$ cat config.mk
export PLATFORM = ihp-sg13g2
export DESIGN_NAME = sp_ram_march_bist
export DESIGN_NICKNAME = d
export VERILOG_FILES = /design/src/rtl/sp_ram_march_bist.sv
export SDC_FILE = /design/constraint.sdc
export NUM_CORES = 1
export LEC_CHECK = 0
export BUFFER_PORTS_ARGS = -buffer_cell sg13g2_buf_2
export CORE_MARGIN = 20
export CORE_UTILIZATION = 40
export DETAILED_ROUTE_END_ITERATION = 7
export GPL_ROUTABILITY_DRIVEN = 1
export PLACE_DENSITY = 0.73
export RECOVER_POWER = 50
export REMOVE_ABC_BUFFERS = 1
export SLEW_MARGIN = 15
export SYNTH_ARGS = -nofsm -noshare
export SYNTH_HDL_FRONTEND = slang
export SYNTH_SLANG_ARGS = --single-unit
$ cat constraint.sdc
create_clock -name clk -period 1.8 [get_ports clk]
set_input_delay 0.09 -clock clk [delete_from_list [all_inputs] [get_ports clk]]
set_output_delay 0.09 -clock clk [all_outputs]
set_load 0.05 [all_outputs]
$ cat src/rtl/sp_ram_march_bist.sv
// March C- built-in self test engine for a single-port SRAM with 1-cycle read latency.
// Drives one request per cycle and checks each readback on the following cycle.
module sp_ram_march_bist #(
  parameter int                    RAM_SIZE   = 32768,
  parameter int                    ADDR_WIDTH = $clog2(RAM_SIZE),
  parameter int                    DATA_WIDTH = 32,
  parameter logic [DATA_WIDTH-1:0] PATTERN    = 32'h5555_5555
) (
  input  logic                      clk,
  input  logic                      rstn_i,
  input  logic                      start_i,
  output logic                      busy_o,
  output logic                      done_o,
  output logic                      fail_o,
  output logic [ADDR_WIDTH-1:0]     fail_addr_o,
  output logic [DATA_WIDTH-1:0]     fail_data_o,
  output logic                      mem_en_o,
  output logic [ADDR_WIDTH-1:0]     mem_addr_o,
  output logic                      mem_we_o,
  output logic [DATA_WIDTH/8-1:0]   mem_be_o,
  output logic [DATA_WIDTH-1:0]     mem_wdata_o,
  input  logic [DATA_WIDTH-1:0]     mem_rdata_i,
  output logic                      mem_bypass_en_o
);

  localparam int BE_W       = DATA_WIDTH / 8;
  localparam int NUM_WORDS  = RAM_SIZE / BE_W;
  localparam int IDX_W      = $clog2(NUM_WORDS) + 1;
  localparam int BYTE_SHIFT = $clog2(BE_W);

  localparam logic [IDX_W-1:0]      LAST_IDX = IDX_W'(NUM_WORDS - 1);
  localparam logic [DATA_WIDTH-1:0] D0       = PATTERN;
  localparam logic [DATA_WIDTH-1:0] D1       = ~PATTERN;

  typedef enum logic [3:0] {
    S_IDLE, S_M0, S_M1, S_M2, S_M3, S_M4, S_M5, S_FLUSH, S_DONE
  } state_t;

  function automatic logic [ADDR_WIDTH-1:0] word_addr(input logic [IDX_W-1:0] idx);
    return ADDR_WIDTH'(idx) << BYTE_SHIFT;
  endfunction

  state_t                  state_q, state_d;
  logic [IDX_W-1:0]        idx_q, idx_d;
  logic                    phase_q, phase_d;
  logic                    rd_pend_q, rd_pend_d;
  logic [DATA_WIDTH-1:0]   exp_q, exp_d;
  logic [ADDR_WIDTH-1:0]   raddr_q, raddr_d;
  logic                    fail_q, fail_d;
  logic [ADDR_WIDTH-1:0]   fail_addr_q, fail_addr_d;
  logic [DATA_WIDTH-1:0]   fail_data_q, fail_data_d;

  logic                    el_rd, el_wr, el_down, next_down;
  logic [DATA_WIDTH-1:0]   el_rval, el_wval;
  state_t                  el_next;
  logic                    in_elem, busy, is_read, step, at_last, mismatch;

  // Per-element operation table: which ops, which backgrounds, which direction.
  always_comb begin
    el_rd     = 1'b0;
    el_wr     = 1'b0;
    el_down   = 1'b0;
    el_rval   = D0;
    el_wval   = D0;
    el_next   = S_FLUSH;
    next_down = 1'b0;
    unique case (state_q)
      S_M0: begin el_wr = 1'b1; el_wval = D0; el_next = S_M1; end
      S_M1: begin el_rd = 1'b1; el_rval = D0; el_wr = 1'b1; el_wval = D1; el_next = S_M2; end
      S_M2: begin
        el_rd = 1'b1; el_rval = D1; el_wr = 1'b1; el_wval = D0;
        el_next = S_M3; next_down = 1'b1;
      end
      S_M3: begin
        el_rd = 1'b1; el_rval = D0; el_wr = 1'b1; el_wval = D1; el_down = 1'b1;
        el_next = S_M4; next_down = 1'b1;
      end
      S_M4: begin
        el_rd = 1'b1; el_rval = D1; el_wr = 1'b1; el_wval = D0; el_down = 1'b1;
        el_next = S_M5;
      end
      S_M5: begin el_rd = 1'b1; el_rval = D0; el_next = S_FLUSH; end
      default: ;
    endcase
  end

  assign in_elem  = state_q inside {S_M0, S_M1, S_M2, S_M3, S_M4, S_M5};
  assign busy     = in_elem || (state_q == S_FLUSH);
  assign is_read  = el_rd && (!el_wr || !phase_q);
  assign step     = !(el_rd && el_wr) || phase_q;
  assign at_last  = el_down ? (idx_q == '0) : (idx_q == LAST_IDX);
  // Readback from the previous cycle's read request is checked here.
  assign mismatch = busy && rd_pend_q && (mem_rdata_i != exp_q);

  always_comb begin
    state_d     = state_q;
    idx_d       = idx_q;
    phase_d     = phase_q;
    rd_pend_d   = 1'b0;
    exp_d       = exp_q;
    raddr_d     = raddr_q;
    fail_d      = fail_q;
    fail_addr_d = fail_addr_q;
    fail_data_d = fail_data_q;
    mem_en_o    = 1'b0;
    mem_we_o    = 1'b0;
    mem_addr_o  = '0;
    mem_be_o    = '0;
    mem_wdata_o = '0;

    if (in_elem) begin
      mem_en_o   = 1'b1;
      mem_be_o   = '1;
      mem_addr_o = word_addr(idx_q);
      if (is_read) begin
        rd_pend_d = 1'b1;
        exp_d     = el_rval;
        raddr_d   = word_addr(idx_q);
      end else begin
        mem_we_o    = 1'b1;
        mem_wdata_o = el_wval;
      end
      if (step) begin
        phase_d = 1'b0;
        if (at_last) begin
          state_d = el_next;
          idx_d   = next_down ? LAST_IDX : '0;
        end else begin
          idx_d = el_down ? idx_q - IDX_W'(1) : idx_q + IDX_W'(1);
        end
      end else begin
        phase_d = 1'b1;
      end
    end else if (state_q == S_FLUSH) begin
      state_d = S_DONE;
    end else if (start_i) begin
      state_d     = S_M0;
      idx_d       = '0;
      phase_d     = 1'b0;
      fail_d      = 1'b0;
      fail_addr_d = '0;
      fail_data_d = '0;
    end

    // First mismatch wins; the request already on the port this cycle still goes out.
    if (mismatch) begin
      state_d     = S_DONE;
      rd_pend_d   = 1'b0;
      fail_d      = 1'b1;
      fail_addr_d = raddr_q;
      fail_data_d = mem_rdata_i;
    end
  end

  always_ff @(posedge clk or negedge rstn_i) begin
    if (!rstn_i) begin
      state_q     <= S_IDLE;
      idx_q       <= '0;
      phase_q     <= 1'b0;
      rd_pend_q   <= 1'b0;
      fail_q      <= 1'b0;
      fail_addr_q <= '0;
      fail_data_q <= '0;
    end else begin
      state_q     <= state_d;
      idx_q       <= idx_d;
      phase_q     <= phase_d;
      rd_pend_q   <= rd_pend_d;
      fail_q      <= fail_d;
      fail_addr_q <= fail_addr_d;
      fail_data_q <= fail_data_d;
    end
  end

  // Expected-data stage: only meaningful while rd_pend_q is set.
  always_ff @(posedge clk) begin
    exp_q   <= exp_d;
    raddr_q <= raddr_d;
  end

  assign busy_o          = busy;
  assign done_o          = (state_q == S_DONE);
  assign fail_o          = fail_q;
  assign fail_addr_o     = fail_addr_q;
  assign fail_data_o     = fail_data_q;
  assign mem_bypass_en_o = 1'b0;

endmodule
# Word level (Yosys, flattened, before mapping)
# Cells that the tools add are included.
# totals
output_inout_bits,104
in_bits,35
word_cells,98
regBits,113
# op_classes
addsub,2
reduce_logical,26
eq_ne,16
mux,45
# ops
operator,count
$mux 32,8
$mux 14,6
$mux 15,5
$ne 32x32->1,1
$mux 4,7
$mux 1,17
$eq 4x3->1 const B,4
$pmux 3 s5,1
$add 14x1->14 const B,1
$eq 14x13->1 const B,1
$logic_not 14->1,1
$sub 14x1->14 const B,1
$mux 13,1
$reduce_or 5->1,2
$reduce_and 3->1,3
$eq 4x2->1 const B,2
$reduce_or 2->1,4
$ne 3x1->1 const B,2
$reduce_bool 6->1,1
$eq 4x1->1 const B,1
$eq 4x4->1 const B,1
$logic_and 1x1->1,4
$ne 2x1->1 const B,2
$ne 2x2->1 const B,2
5 further kinds,11

# Logic depth before layout (Yosys ltp)
# Gate-level depths: netlist of run 1.
# depth
word_depth,9
ltp_mapped,11
mapped_depth_nobuf,7

# Worst setup path before layout of run 1
# Ideal clock, no wire load.
# synth_timing
path_type,register to output
startpoint,reg state_q[2]
endpoint,out mem_addr_o[10]
n_path_buf,3
slack_ns,0.337
arrival_ns,1.373
t_required_ns,1.710
stages_incl_launch_ff,8
path_cell_list,dfrbpq_1 buf_4 nor3_1 nor2_2 and2_1 buf_2 buf_1 and2_1
# synth_between
elab_chain_cells,3
elab_cells_between_ends,8
classes_between,eq/ne: 6; mux: 1; reduce/logical: 1
# synth_rtl
item,line_no,rtl
"start, declared",43,"state_t state_q, state_d;"
"start signal, assigned",165,state_q <= state_d;
"$eq 4x1->1, or another cell as far along",87,"assign in_elem = state_q inside {S_M0, S_M1, S_M2, S_M3, S_M4, S_M5};"
$reduce_bool 6->1 (*),87,
$mux 15 (*),111,if (in_elem) begin
"end, declared",18,"output logic [ADDR_WIDTH-1:0] mem_addr_o,"
# Every way passes the cells marked *; elsewhere a longest branch is shown, timed or not.

# Final worst setup path of run 1
# layout_timing
startpoint,reg state_q[2]
endpoint,out mem_wdata_o[29]
# layout_between
elab_chain_cells,8
elab_cells_between_ends,18
classes_between,eq/ne: 6; mux: 5; reduce/logical: 7
# layout_rtl
item,line_no,rtl
"$eq 4x1->1, or another cell as far along","67, 87",
$reduce_or 5->1 (no line),--,
$mux 1,67,unique case (state_q)
$logic_not 1->1,89,assign is_read = el_rd && (!el_wr || !phase_q);
$logic_or 1x1->1,89,
$logic_and 1x1->1,89,
$mux 32,115,if (is_read) begin
$mux 32 (*),111,
"end, declared",21,"output logic [DATA_WIDTH-1:0] mem_wdata_o,"
# Marked as above.

==> metrics.csv, run 1 <==
stage,metric,value,unit
timing,period utilization,94.5,%
power_and_ir_drop,Sw Share,30.6,%
logic_synthesis,count of unique library cells instantiated by Yosys,36,
floorplan,die boundary height,183,um
drt,routed length on Metal3,7420,um
drt,via density per instance,5.95,
power_and_ir_drop,share of total power in combinational logic,27.4,%
finish,growth of design area from synthesis to finish,21.7,%
timing,setup tns final,0,ns
drt,DRC,0,
timing,timing-limited maximum frequency,588,MHz
finish,number of antenna cells inserted,0,
global_route,maximum number of pins on one net before global-route repair,17,
placed_design,routability cong.,0.556,
job,number of maximum-capacitance constraint violations,0,
drt,number of optimization iterations in the first detailed-route pass,4,
floorplan,inserted tap cell count,0,
finish,Layout Cells excl Fill,653,
setup_path,Worst R2R Path Depth,8,
power_and_ir_drop,static leakage,685,nW
finish,most common library cell in the layout ignoring fill and taps,buf_1,
drt,final wirelength,17600,um
timing,slew of the pin with the lowest slew margin,0.304,ns
floorplan,initial core utilization,41.0,%
outcome,outcome,finished with violations,
setup_path,Crit Path Category,reg -> out,
logic_synthesis,synthesized area per cell,16.7,sq um
clock_network,root buffer cell,buf_8,
global_route,global-route congestion overflow total,0,
timing,setup repair after global routing missed its margin,false,
min_path,HP Start,mem_rdata_i[28],
placed_design,# placed instances,617,
power_and_ir_drop,power density over cell area,652,nW/um^2
placed_design,estimated wirelength of the detail-placed design,14300,um
setup_path,worst r2r src,exp_q[29]$_DFFE_PP_,
clock_network,clock latency on the worst-skew pair,0.29,ns
clock_network,number of clock buffers inserted by TritonCTS,17,
power_and_ir_drop,"sum of internal, switching and leakage power",6.49,mW
timing,post-route clock skew,0.00640,ns
drt,antenna-violating nets left,0,
drt,amount of wire on Metal4 after detailed routing,500,um
power_and_ir_drop,maximum vdd drop,0.00731,V
clock_network,CTS Buffer Depth,2,
drt,WL Metal2,9680,um
min_path,end point of the worst hold path,fail_data_o[28]$_DFFE_PN0P_,
floorplan,row count,37,
finish,final core occ,49.9,%
logic_synthesis,Cells after Synth,489,
setup_path,maximum fanout encountered on the critical timing path,8,
power_and_ir_drop,Clock Power Share,30.1,%
floorplan,width of the die,183,um
drt,per-cell routed wire length,27.0,um
logic_synthesis,sequential share of the synthesized area,48.5,%
global_route,global-route wire length before repair,26800,um
timing,"Setup violations, final",0,
clock_network,post-CTS setup-driven buffer insertion count,0,
logic_synthesis,cell area after synthesis,8180,sq um
placed_design,IO buf count,133,
drt,violation count after the first detailed-route iteration,177,
min_path,path class of the lowest-slack min-delay path,in -> reg,
finish,ratio of cells with drive above 1 in the final layout,18.1,%
setup_path,flop-to-flop setup slack,0.12,ns
finish,sequential cell area,3970,sq um
timing,Final Critical Period,1.70,ns
outcome,violated checks,fanout limit,
logic_synthesis,Post-synth top flop,dfrbpq_1,
setup_path,crit path capture type,output pin,
finish,fill cell instance count of the final layout,1148,
logic_synthesis,synthesized flop and latch total,81,
power_and_ir_drop,net switching power,1.99,mW
clock_network,CTS sink count,81,
timing,pins over their fanout limit,1,
logic_synthesis,"Warnings, synthesis",1,
floorplan,area of the core region,19900,sq um
floorplan,die footprint,33500,sq um
power_and_ir_drop,part of the total power dissipated in sequential elements,42.6,%
clock_network,CTS H-Tree Depth,4,
setup_path,Crit path required time,1.71,ns
power_and_ir_drop,internal cell power,4.50,mW
finish,most frequent cells in the layout,"buf_1, buf_2, dfrbpq_1",
setup_path,launch point of the worst path,state_q[2]$_DFFE_PN0P_,
global_route,overall track demand over capacity in global routing,7.02,%
timing,Slew HR,87.9,%
timing,final hold vios,0,
finish,final net count,675,
setup_path,"Data arrival, critical path",1.61,ns
timing,min setup slack post-route,0.0993,ns
clock_network,clk slew on worst S/H paths,0.03,ns
min_path,number of cells on the worst hold path,3,
finish,combined area of the multi-input logic cells,3280,sq um
clock_network,TritonCTS clock tree,done,
timing,final number of max-transition violations,0,
placed_design,pre-CTS setup slack,0.139,ns
drt,routed via count,3885,
setup_path,end of the worst register-to-register path,fail_data_o[19]$_DFFE_PN0P_,
global_route,number of global-route vias before repair,3920,
setup_path,type of element launching the critical path,flop,
global_route,number of antenna violations at the first check in global routing,0,
floorplan,number of ports placed on the die boundary,139,
final cells by class:
type | instances | share of cell area (%)
Sequential cell | 81 | 39.9
Timing Repair Buffer | 194 | 16.2
Clock inverter | 15 | 0.820
Multi-Input combinational cell | 304 | 32.9
Tie cell | 20 | 1.46
Clock buffer | 17 | 7.53
Inverter | 22 | 1.20
worst max path at each step:
stage                                             end  slack [ns]  cells after the start
final                                 mem_wdata_o[29]         0.1                      7
after global routing             idx_q[6]$_DFFE_PN0P_       0.003                      7
after CTS                               mem_addr_o[3]        0.04                      8
after detailed placement  fail_data_o[21]$_DFFE_PN0P_        0.14                      8
after global placement    fail_data_o[21]$_DFFE_PN0P_        0.19                      8
after floorplan                       mem_wdata_o[11]       -1.12                      2
critical path, cell delays in order, from the launching register on:
cell and delay, ns:
dfrbpq_1 0.26, buf_2 0.16, buf_1 0.15, xor2_1 0.16
and3_1 0.15, buf_1 0.14, buf_2 0.14, buf_2 0.16
stage by stage:
stage               instance area (sq um)  hold WS (ns)
finish                               9960        0.0342
global route                         9960        0.0109
CTS                                 10000        0.0109
detailed placement                   9140         0.292
global placement                     9140         0.296
floorplan                            7510         0.173
logic make-up (layout without fill, tap and decap cells):
logic type,count (synthesis),in the layout,share of synthesized area [%]
mux,15,15,3.33
xor+xnor,4,4,0.710
buf+inv,102,248,11.2
other cells,2,20,0.177
simple gates,155,155,18.2
flops,81,81,48.5
compound gates,130,130,17.8
cell usage after synthesis, types with 2 or more instances:
library cell	count	area [sq um]
a21oi_1	14	127
o21ai_1	28	254
nand3_1	4	36.3
or2_1	6	54.4
nor4_2	3	65.3
a21o_1	63	800
nand2_1	8	58.1
buf_4	11	160
nor2_1	16	116
and4_1	5	72.6
buf_8	4	94.3
inv_1	22	120
mux2_1	15	272
nor3_1	10	90.7
dfrbpq_1	81	3970
nand2b_1	7	63.5
nand4_1	8	87.1
nor4_1	6	65.3
and2_1	63	572
xor2_1	3	43.5
a21oi_2	2	29.0
buf_2	19	172
nor2_2	2	21.8
a22oi_1	23	250
and3_1	2	25.4
buf_1	45	327
nor2b_1	10	90.7
power groups by stage:
stage | Combinational, mW | Sequential, mW | Clock, mW
2_1_floorplan | 1.04 | 2.75 | 0
3_3_place_gp | 1.73 | 2.78 | 0
3_5_place_dp | 1.77 | 2.78 | 0
4_1_cts | 1.78 | 2.76 | 1.98
5_1_grt | 1.89 | 2.78 | 2.05
6_report | 1.78 | 2.76 | 1.95
registers in the layout (all words and copies together) (netlist names):
| name | cells |
|---|---|
| state_q | 4 |
| raddr_q | 13 |
| exp_q | 2 |
| phase_q | 1 |
| fail_o | 1 |
| rd_pend_q | 1 |
| fail_addr_o | 13 |
| fail_data_o | 32 |
| idx_q | 14 |
what timing repair did:
action | in CTS | in global routing
hold endpoints to repair | 5 | 0
setup endpoints to repair | 0 | 19
resized for setup | 0 | 5
hold buffers | 4 | 0
metal layers:
layer   track usage [%]  part of all wire (%)  vias up
Metal4           0.0941                   2.8        0
Metal2             18.3                    55     1770
Metal1                -                     -     1998
Metal5                0                     0        -
Metal3             10.6                    42      117
(Power assumes the default switching activity.)
==> run 2: changes to the inputs <==
--- a/config.mk
+++ b/config.mk
@@ -7,10 +7,10 @@
 export LEC_CHECK = 0
 export BUFFER_PORTS_ARGS = -buffer_cell sg13g2_buf_2
 export CORE_MARGIN = 20
-export CORE_UTILIZATION = 40
+export CORE_UTILIZATION = 30
 export DETAILED_ROUTE_END_ITERATION = 7
 export GPL_ROUTABILITY_DRIVEN = 1
-export PLACE_DENSITY = 0.73
+export PLACE_DENSITY = 0.59
 export RECOVER_POWER = 50
 export REMOVE_ABC_BUFFERS = 1
 export SLEW_MARGIN = 15
==> metrics.csv, run 2 (synthesis gave the netlist of run 1 again) <==
stage,metric,value,unit
outcome,outcome,finished with violations,
outcome,violated checks,fanout limit,
setup_path,end of the worst register-to-register path,idx_q[7]$_DFFE_PN0P_,
job,number of maximum-capacitance constraint violations,0,
timing,slew of the pin with the lowest slew margin,0.318,ns
placed_design,estimated wirelength of the detail-placed design,14900,um
floorplan,initial core utilization,31.3,%
drt,via density per instance,5.90,
drt,per-cell routed wire length,28.5,um
global_route,number of global-route vias before repair,3987,
min_path,number of cells on the worst hold path,2,
timing,pins over their fanout limit,1,
setup_path,Worst R2R Path Depth,8,
floorplan,area of the core region,26100,sq um
clock_network,root buffer cell,buf_8,
timing,Slew HR,87.3,%
setup_path,worst r2r src,idx_q[8]$_DFFE_PN0P_,
setup_path,maximum fanout encountered on the critical timing path,8,
drt,antenna-violating nets left,0,
drt,routed via count,3822,
min_path,path class of the lowest-slack min-delay path,in -> reg,
setup_path,Crit Path Category,reg -> out,
global_route,maximum number of pins on one net before global-route repair,17,
floorplan,die boundary height,205,um
placed_design,routability cong.,0.545,
timing,min setup slack post-route,0.132,ns
power_and_ir_drop,power density over cell area,657,nW/um^2
timing,post-route clock skew,0.00628,ns
drt,top routing layer in use,Metal4,
timing,final number of max-transition violations,0,
power_and_ir_drop,"sum of internal, switching and leakage power",6.52,mW
setup_path,crit path capture type,output pin,
min_path,end point of the worst hold path,state_q[3]$_DFFE_PN0P_,
drt,DRC,0,
power_and_ir_drop,maximum vdd drop,0.00822,V
finish,ratio of cells with drive above 1 in the final layout,19.3,%
clock_network,TritonCTS clock tree,done,
power_and_ir_drop,static leakage,1070,nW
timing,Final Critical Period,1.67,ns
clock_network,CTS Buffer Depth,2,
setup_path,"Data arrival, critical path",1.58,ns
drt,number of optimization iterations in the first detailed-route pass,4,
floorplan,row count,42,
clock_network,number of clock buffers inserted by TritonCTS,17,
floorplan,number of ports placed on the die boundary,139,
global_route,number of antenna violations at the first check in global routing,0,
timing,final hold vios,0,
finish,most frequent cells in the layout,"buf_2, buf_1, dfrbpq_1",
finish,Final Cell Area,9920,sq um
timing,period utilization,92.6,%
placed_design,pre-CTS setup slack,0.0831,ns
clock_network,CTS sink count,81,
drt,final wirelength,18500,um
drt,amount of wire on Metal4 after detailed routing,236,um
clock_network,clock latency on the worst-skew pair,0.29,ns
global_route,global-route congestion overflow total,0,
drt,violation count after the first detailed-route iteration,202,
finish,number of flip-flops in the largest register,32,
timing,timing-limited maximum frequency,600,MHz
drt,routed length on Metal3,8220,um
clock_network,post-CTS setup-driven buffer insertion count,0,
setup_path,type of element launching the critical path,flop,
timing,"Setup violations, final",0,
placed_design,instance area after placement,9140,sq um
floorplan,inserted tap cell count,0,
setup_path,Crit path required time,1.71,ns
finish,final net count,670,
floorplan,die footprint,42100,sq um
placed_design,IO buf count,133,
finish,number of antenna cells inserted,0,
min_path,HP Start,start_i,
setup_path,flop-to-flop setup slack,0.14,ns
floorplan,width of the die,205,um
global_route,global-route wire length before repair,28300,um
finish,growth of design area from synthesis to finish,21.3,%
global_route,overall track demand over capacity in global routing,5.89,%
drt,WL Metal2,10000,um
clock_network,clk slew on worst S/H paths,0.03,ns
clock_network,CTS H-Tree Depth,4,
finish,most common library cell in the layout ignoring fill and taps,buf_2,
## run 2: cell count changes in the layout (fill, tap and decap cells not counted), sizes merged
cell | before | now
buf | 207 | 204
dlygate4sd3 | 4 | 2
## run 2: what timing repair did
item	in CTS	in global routing
endpoints found under the setup margin	9	40
hold endpoints to repair	2	0
gates cloned	0	0
pin swaps	1	1
gates resized for setup	2	5
hold buffers	2	0
## run 2: per-layer routing
layer | global-route usage [%] | vias up
Metal1 | - | 1985
Metal2 | 14.9 | 1789
Metal3 | 9.29 | 48
Metal4 | 0 | 0
Metal5 | 0 | -
## run 2: critical path, cell delays in order, from the launching register on
cell      delay (ns)
dfrbpq_1        0.23
buf_1           0.18
buf_2           0.15
xor2_1          0.14
and3_1          0.15
buf_1           0.14
buf_2           0.14
buf_2           0.16
## run 2: power by group
group	total, mW	internal, mW	switching, mW
logic	1.79	0.535	1.26
clock network	1.96	1.35	0.610
registers	2.76	2.63	0.133
total	6.52	4.51	2.00
## run 2: through the flow
step	TNS, ns	util, %	cells	hold slack [ns]
6_report	0	38.0	648	0.0113
5_1_grt	-0.00232	38.0	648	0.0101
4_1_cts	0	38.3	648	0.00472
3_5_place_dp	0	35.0	614	0.301
3_3_place_gp	0	35.0	614	0.298
2_1_floorplan	-54.71	-	427	0.173
## run 2: worst max-delay path by stage
stage,startpoint,end,depth (start not counted)
final,state_q[2]$_DFFE_PN0P_,mem_wdata_o[17],7
after global routing,state_q[2]$_DFFE_PN0P_,mem_wdata_o[27],7
after CTS,state_q[2]$_DFFE_PN0P_,mem_wdata_o[27],7
after detailed placement,exp_q[29]$_DFFE_PP_,fail_data_o[6]$_DFFE_PN0P_,8
after global placement,exp_q[29]$_DFFE_PP_,fail_addr_o[6]$_DFFE_PN0P_,8
after floorplan,state_q[2]$_DFFE_PN0P_,mem_wdata_o[11],2
## run 2: cell type report
type                    count  area (sq um)
multi-input cells         304          3270
repair buffers            189          1580
tie cells                  20           145
flip-flops and latches     81          3970
inverters                  22           120
clock buffers              17           749
fillers                  1682         16200
clock inverters            15          81.6
==> run 3: changes to the inputs <==
--- a/config.mk
+++ b/config.mk
@@ -6,6 +6,7 @@
 export NUM_CORES = 1
 export LEC_CHECK = 0
 export BUFFER_PORTS_ARGS = -buffer_cell sg13g2_buf_2
+export CORE_ASPECT_RATIO = 0.8
 export CORE_MARGIN = 20
 export CORE_UTILIZATION = 30
 export DETAILED_ROUTE_END_ITERATION = 7
==> metrics.csv, run 3 (synthesis gave the netlist of run 1 again) <==
stage,metric,value,unit
timing,timing-limited maximum frequency,618,MHz
placed_design,estimated wirelength of the detail-placed design,15500,um
finish,most common library cell in the layout ignoring fill and taps,buf_1,
global_route,global-route congestion overflow total,0,
global_route,number of antenna violations at the first check in global routing,0,
timing,Slew HR,89.9,%
timing,slew of the pin with the lowest slew margin,0.253,ns
finish,ratio of cells with drive above 1 in the final layout,18.6,%
setup_path,type of element launching the critical path,flop,
clock_network,CTS H-Tree Depth,4,
timing,pins over their fanout limit,1,
timing,setup tns final,0,ns
setup_path,Worst R2R Path Depth,8,
floorplan,row count,38,
timing,min setup slack post-route,0.182,ns
min_path,number of cells on the worst hold path,2,
placed_design,IO buf count,133,
timing,period utilization,89.9,%
finish,number of flip-flops in the largest register,32,
timing,"Setup violations, final",0,
finish,fill cell instance count of the final layout,1714,
setup_path,maximum fanout encountered on the critical timing path,8,
clock_network,clk slew on worst S/H paths,0.03,ns
drt,antenna-violating nets left,0,
floorplan,die footprint,42200,sq um
drt,violation count after the first detailed-route iteration,155,
clock_network,clock latency on the worst-skew pair,0.29,ns
setup_path,"Data arrival, critical path",1.53,ns
finish,combined area of the multi-input logic cells,3290,sq um
finish,final net count,671,
job,number of maximum-capacitance constraint violations,0,
drt,via density per instance,5.85,
drt,number of optimization iterations in the first detailed-route pass,4,
timing,Final Critical Period,1.62,ns
min_path,HP Start,start_i,
outcome,violated checks,fanout limit,
power_and_ir_drop,power density over cell area,657,nW/um^2
floorplan,width of the die,225,um
setup_path,end of the worst register-to-register path,idx_q[1]$_DFFE_PN0P_,
global_route,number of global-route vias before repair,4050,
global_route,global-route wire length before repair,28800,um
min_path,path class of the lowest-slack min-delay path,in -> reg,
setup_path,flop-to-flop setup slack,0.18,ns
timing,final hold vios,0,
drt,final wirelength,18900,um
floorplan,die boundary height,188,um
finish,number of antenna cells inserted,0,
finish,most frequent cells in the layout,"buf_1, buf_2, dfrbpq_1",
clock_network,TritonCTS clock tree,done,
floorplan,inserted tap cell count,0,
power_and_ir_drop,maximum vdd drop,0.00659,V
finish,growth of design area from synthesis to finish,21.8,%
timing,setup repair after global routing missed its margin,false,
timing,final number of max-transition violations,0,
timing,post-route clock skew,0.00397,ns
setup_path,worst r2r src,idx_q[8]$_DFFE_PN0P_,
placed_design,routability cong.,0.600,
floorplan,initial core utilization,30.9,%
min_path,end point of the worst hold path,state_q[3]$_DFFE_PN0P_,
global_route,maximum number of pins on one net before global-route repair,17,
clock_network,root buffer cell,buf_8,
clock_network,number of clock buffers inserted by TritonCTS,17,
global_route,overall track demand over capacity in global routing,5.91,%
finish,sequential cell area,3970,sq um
floorplan,number of ports placed on the die boundary,139,
drt,DRC,0,
setup_path,crit path capture type,output pin,
drt,routed via count,3799,
placed_design,pre-CTS setup slack,0.114,ns
clock_network,CTS sink count,81,
drt,per-cell routed wire length,29.1,um
outcome,outcome,finished with violations,
setup_path,Crit path required time,1.71,ns
clock_network,CTS Buffer Depth,2,
floorplan,area of the core region,26500,sq um
power_and_ir_drop,static leakage,1080,nW
setup_path,Crit Path Category,reg -> out,
[run 3: changes by cell type in the layout (fill, tap and decap cells not counted)]
cell,before,now
and2_1,63,62
a21oi_1,15,14
dfrbpq_2,2,1
nor4_2,3,4
nor4_1,6,5
and2_2,1,2
buf_1,90,97
buf_8,1,3
dfrbpq_1,79,80
a21oi_2,1,2
buf_4,3,2
buf_2,94,87
[run 3: power by group]
| part | switching, mW | total, mW | internal (mW) |
|---|---|---|---|
| sequential | 0.149 | 2.78 | 2.63 |
| combinational | 1.25 | 1.81 | 0.566 |
| clock | 0.600 | 1.95 | 1.35 |
| total | 2.00 | 6.54 | 4.54 |
[run 3: worst max-delay path, cell delays in order (launching register included)]
cell,delay [ns]
dfrbpq_1,0.28
nor3_1,0.11
nor2_2,0.16
and2_2,0.17
buf_2,0.11
buf_1,0.14
and2_1,0.12
buf_2,0.15
[run 3: worst max-delay path by stage]
stage	from	slack [ns]	depth (start not counted)	end
after floorplan	state_q[2]$_DFFE_PN0P_	-1.12	2	mem_wdata_o[11]
after global placement	exp_q[29]$_DFFE_PP_	0.16	8	fail_data_o[27]$_DFFE_PN0P_
after detailed placement	exp_q[29]$_DFFE_PP_	0.11	9	fail_data_o[14]$_DFFE_PN0P_
after CTS	state_q[2]$_DFFE_PN0P_	0.02	7	mem_addr_o[9]
after global routing	exp_q[29]$_DFFE_PP_	0.01	9	fail_data_o[19]$_DFFE_PN0P_
final	state_q[2]$_DFFE_PN0P_	0.18	7	mem_addr_o[10]
[run 3: final cells by class]
| cell class | instances | share of cell area (%) |
|---|---|---|
| Inverter | 22 | 1.20 |
| Tie cell | 20 | 1.46 |
| Multi-Input combinational cell | 304 | 33.0 |
| Clock inverter | 15 | 0.820 |
| Sequential cell | 81 | 39.9 |
| Clock buffer | 17 | 7.52 |
| Timing Repair Buffer | 190 | 16.1 |
[run 3: per-layer routing]
layer	vias up	wire length, um	part of all wire, %	GRT usage (%)
Metal3	64	9430	50	10.7
Metal4	0	294	1.6	0
Metal5	-	0	0	0
Metal1	1979	-	-	-
Metal2	1756	9180	49	13.2
[run 3: timing repair]
| item | in CTS | in global routing |
|---|---|---|
| endpoints found under the setup margin | 3 | 27 |
| endpoints found under the hold margin | 2 | 0 |
| setup buffers | 0 | 3 |
| gates resized for setup | 0 | 3 |
| pin swaps | 0 | 2 |
| gates cloned | 0 | 0 |
| hold buffers | 2 | 0 |
[run 3: through the flow]
stage	hold WS (ns)	cell area [sq um]	power (mW)	std cells	util (%)
after global routing	0.00756	9960	6.79	649	37.6
after CTS	0.00156	10000	6.57	646	37.8
after global placement	0.288	9160	4.58	613	34.6
after detailed placement	0.298	9160	4.61	613	34.6
final	0.0151	9960	6.54	649	37.6
after floorplan	0.173	7510	3.79	427	-
